## config.mk

```make
export PLATFORM = ihp-sg13g2
export DESIGN_NAME = ddr_dram_dll_lock
export DESIGN_NICKNAME = d
export VERILOG_FILES = /design/src/rtl/ddr_pkg.sv /design/src/rtl/ddr_cyc_cnt.sv /design/src/rtl/ddr_dram_dll_lock.sv
export SDC_FILE = /design/constraint.sdc
export NUM_CORES = 1
export LEC_CHECK = 0
export ABC_AREA = 1
export BUFFER_PORTS_ARGS = -buffer_cell sg13g2_buf_2
export CAP_MARGIN = 20
export CORE_AREA = 18 18 81 84
export DETAILED_ROUTE_END_ITERATION = 16
export DIE_AREA = 0 0 99 102
export PLACE_DENSITY = 0.67
export SKIP_CTS_REPAIR_TIMING = 1
export SKIP_LAST_GASP = 1
export SYNTH_ARGS = -nofsm -noshare
export SYNTH_HDL_FRONTEND = slang
export SYNTH_SLANG_ARGS = --single-unit
```

## constraint.sdc

```tcl
create_clock -name CK_t -period 1.3 [get_ports CK_t]
set_input_delay 0.195 -clock CK_t [delete_from_list [all_inputs] [get_ports CK_t]]
set_output_delay 0.195 -clock CK_t [all_outputs]
set_load 0.02 [all_outputs]
```

## src/rtl/ddr_pkg.sv

```systemverilog
// Shared types and default timing constants for the DRAM-side DLL lock tracker.
// The defaults are also used by the controller-side timing checks.
package ddr_pkg;

  typedef enum logic [2:0] {
    RESET        = 3'd0,
    STABLE_WAIT  = 3'd1,
    UNLOCKED     = 3'd2,
    LOCKING      = 3'd3,
    LOCKED       = 3'd4,
    DLL_OFF      = 3'd5,
    SELF_REFRESH = 3'd6
  } dll_state_e;

  localparam int DEF_STABLE_CYC = 10;
  localparam int DEF_TDLLK      = 768;
  localparam int DEF_SR_MIN_CYC = 5;
  localparam int DEF_CNT_W      = 11;

endpackage

```

## src/rtl/ddr_cyc_cnt.sv

```systemverilog
// Clear/enable up-counter with a terminal-count compare.
// Clear wins over enable; at_term is a pure compare of the current count.
module ddr_cyc_cnt
  import ddr_pkg::*;
#(
  parameter int W = DEF_CNT_W
) (
  input  logic         clk,
  input  logic         rst_n,
  input  logic         clr,
  input  logic         en,
  input  logic [W-1:0] term,
  output logic [W-1:0] cnt,
  output logic         at_term
);

  // Count register: synchronous reset and clear, increment when enabled.
  always_ff @(posedge clk) begin
    if (!rst_n || clr) begin
      cnt <= '0;
    end else if (en) begin
      cnt <= cnt + 1'b1;
    end
  end

  assign at_term = (cnt == term);

endmodule

```

## src/rtl/ddr_dram_dll_lock.sv

```systemverilog
// DRAM-side DLL lock tracker clocked by CK_t.
// Qualifies the clock after reset, times tDLLK after each DLL reset, and
// flags READ/WRITE issued while the DLL is not usable (sticky until reset).
// Optional feature macro: DLL_SR_RELOCK_EN (self-refresh entry on a run of
// cke-low cycles while locked, relock on cke high).
module ddr_dram_dll_lock
  import ddr_pkg::*;
#(
  parameter int STABLE_CYC = DEF_STABLE_CYC,
  parameter int TDLLK      = DEF_TDLLK,
  parameter int SR_MIN_CYC = DEF_SR_MIN_CYC,
  parameter int CNT_W      = DEF_CNT_W
) (
  input  logic             CK_t,
  input  logic             reset_n,
  input  logic             cke,
  input  logic             dll_en,
  input  logic             dll_rst,
  input  logic             rw_cmd,
  output logic             clk_stable,
  output logic             dll_locked,
  output logic [CNT_W-1:0] lock_cnt,
  output logic             early_access_err,
  output logic [2:0]       state
);

  localparam logic [CNT_W-1:0] STABLE_TERM = CNT_W'(STABLE_CYC - 1);
  localparam logic [CNT_W-1:0] LOCK_TERM   = CNT_W'(TDLLK - 1);

  dll_state_e       st_q;
  dll_state_e       st_d;
  logic             ph_clr;
  logic             ph_en;
  logic             ph_hit;
  logic [CNT_W-1:0] ph_term;
  logic [CNT_W-1:0] ph_cnt;
  logic             sr_hit;

  // The phase counter is shared by clock qualification and DLL locking;
  // only the terminal value differs between the two phases.
  assign ph_term = (st_q == STABLE_WAIT) ? STABLE_TERM : LOCK_TERM;

  ddr_cyc_cnt #(.W(CNT_W)) u_phase_cnt (
    .clk     (CK_t),
    .rst_n   (reset_n),
    .clr     (ph_clr),
    .en      (ph_en),
    .term    (ph_term),
    .cnt     (ph_cnt),
    .at_term (ph_hit)
  );

`ifdef DLL_SR_RELOCK_EN
  localparam logic [CNT_W-1:0] SR_TERM = CNT_W'(SR_MIN_CYC - 1);

  logic [CNT_W-1:0] cke_low_cnt;
  logic             cke_at_term;
  logic             cke_clr;
  logic             cke_en;

  // Only cke-low runs observed while LOCKED count toward self-refresh entry.
  assign cke_clr = cke || (st_q != LOCKED);
  assign cke_en  = !cke && (st_q == LOCKED);

  ddr_cyc_cnt #(.W(CNT_W)) u_cke_low_cnt (
    .clk     (CK_t),
    .rst_n   (reset_n),
    .clr     (cke_clr),
    .en      (cke_en),
    .term    (SR_TERM),
    .cnt     (cke_low_cnt),
    .at_term (cke_at_term)
  );

  // This edge is the SR_MIN_CYC-th consecutive cke-low edge.
  assign sr_hit = cke_at_term && !cke;
`else
  assign sr_hit = 1'b0;
`endif

  // State register.
  always_ff @(posedge CK_t) begin
    if (!reset_n) begin
      st_q <= RESET;
    end else begin
      st_q <= st_d;
    end
  end

  // Next-state and phase-counter control; priority is !dll_en > dll_rst > terminal.
  always_comb begin
    st_d   = st_q;
    ph_clr = 1'b1;
    ph_en  = 1'b0;
    unique case (st_q)
      RESET: begin
        st_d = STABLE_WAIT;
      end
      STABLE_WAIT: begin
        if (ph_hit) begin
          st_d = UNLOCKED;
        end else begin
          ph_clr = 1'b0;
          ph_en  = 1'b1;
        end
      end
      UNLOCKED: begin
        if (!dll_en) begin
          st_d = DLL_OFF;
        end else if (dll_rst) begin
          st_d = LOCKING;
        end
      end
      LOCKING: begin
        if (!dll_en) begin
          st_d = DLL_OFF;
        end else if (dll_rst) begin
          st_d = LOCKING;
        end else if (ph_hit) begin
          st_d = LOCKED;
        end else begin
          ph_clr = 1'b0;
          ph_en  = 1'b1;
        end
      end
      LOCKED: begin
        if (!dll_en) begin
          st_d = DLL_OFF;
        end else if (dll_rst) begin
          st_d = LOCKING;
        end else if (sr_hit) begin
          st_d = SELF_REFRESH;
        end
      end
      DLL_OFF: begin
        if (dll_en) begin
          st_d = dll_rst ? LOCKING : UNLOCKED;
        end
      end
      SELF_REFRESH: begin
        if (!dll_en) begin
          st_d = DLL_OFF;
        end else if (cke) begin
          st_d = LOCKING;
        end
      end
      default: begin
        st_d = RESET;
      end
    endcase
  end

  // Sticky flags: clock qualification and access-before-lock violation.
  always_ff @(posedge CK_t) begin
    if (!reset_n) begin
      clk_stable       <= 1'b0;
      early_access_err <= 1'b0;
    end else begin
      if (st_q == STABLE_WAIT && ph_hit) begin
        clk_stable <= 1'b1;
      end
      if (rw_cmd && cke && st_q != LOCKED && st_q != DLL_OFF) begin
        early_access_err <= 1'b1;
      end
    end
  end

  // Outputs decoded directly from registered state and count.
  always_comb begin
    dll_locked = (st_q == LOCKED);
    state      = st_q;
    lock_cnt   = ph_cnt;
  end

endmodule

```

==> results of run 1 <==
## logic make-up after synthesis
logic type | Yosys count | share of synthesized area (%)
buf+inv | 22 | 7.95
compound gates | 14 | 7.62
flops | 16 | 46.4
other cells | 1 | 0.430
simple gates | 71 | 35.9
xor+xnor | 2 | 1.72
## synthesized netlist by cell type (all sizes together)
cell type   n
nand2      20
nor2b       6
xnor2       2
a21oi       8
nor3        7
nor2       25
inv        21
buf         1
tiehi       1
dfrbpq     16
nand3      11
a22oi       1
o21ai       5
nand2b      2
## critical path: stages (launching register included)
cell	delay, ps
dfrbpq_1	240
nand2_2	90
nor2_2	100
nand3_1	100
nand2_1	50
nand3_1	140
nand3_1	80
buf_1	170
nor2_1	70
## layout by cell type, fill, tap and decap left out, drive strengths merged
cell    Yosys  routed
buf         1      29
a22oi       1       1
nor2b       6       6
dfrbpq     16      16
nand2      20      20
tiehi       1      16
xnor2       2       2
o21ai       5       5
inv        21      21
a21oi       8       8
nand2b      2       2
nor3        7       7
nor2       25      25
nand3      11      11
## metal layers
layer / up-vias / share of wire [%]
Metal2: 363 / 54
Metal5: - / 0
Metal3: 27 / 41
Metal1: 480 / -
Metal4: 0 / 4.5
## final cells by class
type | instances | area share, %
sequential | 16 | 38.4
clock buffer | 5 | 2.22
tie | 16 | 5.68
timing repair buffer | 24 | 10.5
multi-input combinational | 87 | 37.4
inverter | 21 | 5.86
## worst paths after layout
path	start	endpoint	cells after the start	slack, ps
worst max-delay path	u_phase_cnt.cnt[6]	u_phase_cnt.cnt[10]	8	150
worst min-delay path	rw_cmd	early_access_err	3	190
worst max register to register	u_phase_cnt.cnt[6]	u_phase_cnt.cnt[10]	8	150
worst min register to register	clk_stable	clk_stable	2	300
## sequential cells by signal, summed over array words and instances, names as in the netlist
register,count
clk_stable,1
early_access_err,1
state,3
u_phase_cnt.cnt,11
## metrics by stage
stage | util (%) | hold slack, ps | worst slack, ps
after detailed placement | 49.8 | 287 | 165
after global placement | 49.8 | 282 | 187
final | 51.0 | 190 | 154
after CTS | 51.0 | 181 | 147
after global routing | 51.0 | 177 | 8.37
after floorplan | - | 281 | 207
## where the power goes
part / total [mW] / switching (mW) / internal (mW)
combinational: 0.403 / 0.251 / 0.152
sequential: 0.797 / 0.0560 / 0.741
clock: 0.182 / 0.105 / 0.0760
==> metrics.yaml, run 1 <==
global_route:
  grt_pass1_wl_um: 5280
  use_metal3_pct: 6.47
  antenna_found_initial: 0
  busiest_layer: "Metal2"
  overflow: 0
  grtUsagemetal4_pct: 0.282
  grt_use_metal2_pct: 13.3
  grt_use_total_pct: 4.82
  first_global_vias: 919
  grt_max_degree: 9
pwr:
  pwr_density_cell_nw_per_um2: 677
  total_power_mw: 1.38
  leakage_nw: 127
  ir_drop_uv: 5320
clocking:
  tritoncts: "done"
  clkTransAtPathRegs_ps: 50
  cts_buffers: 5
  clock_latency_ps: 180
  cts.sinks: 16
  cts_max_level: 2
  root_buffer: "buf_2"
  clk_path_buf_depth: 2
sta:
  drv_fanout: 0
  fmax_ghz: 0.872
  drv_slew: 0
  tightest_slew_ps: 190
  finalHoldViolCount: 0
  setup_tns_ps: 0
  min_period_ps: 1150
  finalSetupViolations: 0
  period_share_pct: 88.2
  relSlewSlack_pct: 92.4
  rsz0062_at_grt: "false"
  fin_skew_ps: 1.31
place:
  dpl_cell_area_um2: 2000
  place_congestion: 0.499
  dp_cells: 164
  port_buffers: 22
  dp_hpwl_um: 2490
routing:
  wl_metal4_um: 137
  drt_iter0_drc: 55
  post_drt_wl_per_cell_um: 18.0
  drt-pass1-iter-count: 4
  totalWireLength_um: 3050
  ant_nets: 0
  vias_per_cell: 5.15
  drcViolationCount: 0
  metal2_length_um: 1650
  vias: 870
  wl_metal3_um: 1260
setup_path:
  cp-start-kind: "flip-flop"
  critPathKind: "reg2reg"
  cp.arrival_ps: 1210
  required_ps: 1370
  endpoint_kind: "flip-flop"
  critical_path.max_fanout: 8
status:
  status: "complete, no violations"
worst_hold_path:
  min_path_type: "in2reg"
yosys:
  synth.avg_cell_area_um2: 13.4
  netlist_top_cells_area: "dfrbpq_1 46%, nor2_1 9.0%, nand3_1 5.9%"
  yosys.area.top_type: "dfrbpq_1"
  synth-seq-cells: 16
  yosysTopAreaCellShare_pct: 46.4
  ys_warn_count: 1
  synthDistinctLibCells: 18
  synth_area_um2: 1690
  netlist_instances: 126
  seq_area_frac_synth_pct: 46.4
die:
  die_x_um: 99
  die_area_um2: 10100
  rows: 17
  tap_cells: 0
  io_pins: 23
  core_area_um2: 4010
  start_util_pct: 42.1
  die_h_um: 102
final_layout:
  nNetsFinal: 177
  register_area_um2: 784
  fin_cells: 169
  multi_input_area_um2: 764
  antenna_cells: 0
  n_fill_cell: 254
  layout-drive-gt1-share_pct: 24.9
  area_delta_synth_final_pct: 20.9
  fin_area_um2: 2040
run:
  max-cap-violations: 0
No activity file was read; power rests on OpenSTA's default activity.
==> run 2, diff against run 1 <==
--- a/config.mk
+++ b/config.mk
@@ -9,6 +9,7 @@
 export BUFFER_PORTS_ARGS = -buffer_cell sg13g2_buf_2
 export CAP_MARGIN = 20
 export CORE_AREA = 18 18 81 84
+export CTS_BUF_LIST = sg13g2_buf_8
 export DETAILED_ROUTE_END_ITERATION = 16
 export DIE_AREA = 0 0 99 102
 export PLACE_DENSITY = 0.67
==> metrics.yaml, run 2 (synthesis gave the netlist of run 1 again) <==
sta:
  period_share_pct: 87.7
  fin_skew_ps: 0.824
  finalSetupViolations: 0
  min_period_ps: 1140
  fmax_ghz: 0.877
  finalHoldViolCount: 0
  drv_fanout: 0
  relSlewSlack_pct: 92.4
  rsz0062_at_grt: "false"
  setup_tns_ps: 0
  drv_slew: 0
  tightest_slew_ps: 190
global_route:
  first_global_vias: 913
  grt_use_metal2_pct: 12.4
  grt_pass1_wl_um: 5270
  busiest_layer: "Metal2"
  overflow: 0
  antenna_found_initial: 0
  grtUsagemetal4_pct: 0.282
  grt_use_total_pct: 4.76
  use_metal3_pct: 6.91
  grt_max_degree: 9
pwr:
  pwr_density_cell_nw_per_um2: 765
  ir_drop_uv: 6680
  combPwrFrac_pct: 24.9
  internal-power_mw: 1.18
  seqPwrFrac_pct: 49.6
  p_sw_mw: 0.438
  leakage_nw: 126
  pwr-share-clk_pct: 25.5
  switching_share_pct: 27.0
status:
  status: "complete, no violations"
setup_path:
  r2r-end: "u_phase_cnt.cnt[10]"
  crit_family: "simple AND/OR/NAND/NOR gates"
  endpoint_kind: "flip-flop"
  reg2regPathDepth: 8
  critPathKind: "reg2reg"
  path_buf_inv: 1
  cp.arrival_ps: 1150
  crit_top_cell: "nand3_1"
  slowest_stage: "dfrbpq_1"
  max_stage_delay_ps: 230
  r2r_slack_ps: 160
  critical_path.max_fanout: 8
  rr_startpoint: "u_phase_cnt.cnt[6]"
  cp-start-kind: "flip-flop"
  path_cells: "nand2_2, nor2_2, nand3_1, nand2_1, nand3_1, nand3_1, buf_1, nor2_1"
  required_ps: 1310
final_layout:
  utilization_pct: 52.8
  final_common_cell: "buf_2"
  fin_area_um2: 2120
  top_register: "u_phase_cnt.cnt"
  fin_cells: 169
  antenna_cells: 0
  area_delta_synth_final_pct: 25.2
  layout-drive-gt1-share_pct: 24.9
  nNetsFinal: 177
  largest_reg_flops: 11
  final_cell_mix: "22 x buf_2, 21 x nor2_1, 18 x inv_1"
clocking:
  cts.sinks: 16
  cts_max_level: 2
  clkTransAtPathRegs_ps: 20
  cts_buffers: 5
  root_buffer: "buf_8"
  clk_path_buf_depth: 2
  clock_latency_ps: 140
  tritoncts: "done"
routing:
  vias: 862
  vias_per_cell: 5.10
  post_drt_wl_per_cell_um: 18.0
  totalWireLength_um: 3050
  drt_iter0_drc: 61
  drt-pass1-iter-count: 4
  drcViolationCount: 0
  ant_nets: 0
place:
  port_buffers: 22
  place_congestion: 0.499
  dp_cells: 164
  dp_hpwl_um: 2490
  dpl_cell_area_um2: 2000
die:
  die_area_um2: 10100
  io_pins: 23
  core_area_um2: 4010
  die_x_um: 99
  tap_cells: 0
  rows: 17
  start_util_pct: 42.1
  die_h_um: 102
worst_hold_path:
  min_path_cells: 3
  hp-start: "rw_cmd"
  min_path_type: "in2reg"
  min_to: "early_access_err"
run:
  max-cap-violations: 0
[run 2: cell types whose count changed in the layout (fill, tap and decap cells not counted)]
cell,before,now
buf_8,0,5
buf_2,27,22
[run 2: power groups by stage]
stage               combinational, mW  sequential (mW)  clock [mW]
floorplan                       0.271            0.824           0
global route                    0.454            0.814       0.445
detailed placement              0.401            0.808           0
global placement                0.399            0.807           0
finish                          0.403            0.802       0.413
CTS                             0.403            0.804       0.426
[run 2: per-stage QoR]
step	power, mW	worst slack (ps)	hold WS, ps
floorplan	1.10	207	281
global placement	1.21	187	282
detailed placement	1.21	165	287
CTS	1.63	154	239
global route	1.71	11.0	254
finish	1.62	160	242
[run 2: layout make-up]
class | instances | area [um2]
clock buffers | 5 | 118
fillers | 247 | 1890
inverters | 21 | 120
multi-input cells | 87 | 764
flip-flops and latches | 16 | 784
tie cells | 16 | 116
repair buffers | 24 | 214
[run 2: metal layers]
metal   wire length [um]  share of wire [%]
Metal3              1300                 43
Metal5                 0                  0
Metal2              1650                 54
Metal4                90                3.0
[run 2: worst max path at each step]
stage / from / cells past startpoint / end / slack [ps]
3_5_place_dp: u_phase_cnt.cnt[6] / 8 / u_phase_cnt.cnt[10] / 170
5_1_grt: u_phase_cnt.cnt[6] / 8 / u_phase_cnt.cnt[10] / 10
4_1_cts: u_phase_cnt.cnt[6] / 8 / u_phase_cnt.cnt[10] / 150
3_3_place_gp: state[1] / 9 / u_phase_cnt.cnt[10] / 190
6_report: u_phase_cnt.cnt[6] / 8 / u_phase_cnt.cnt[10] / 160
2_1_floorplan: state[1] / 10 / state[1] / 210
[run 2: worst min-delay path, stage by stage]
cell	delay (ps)
buf_2	60
nand3_1	40
a21oi_1	50
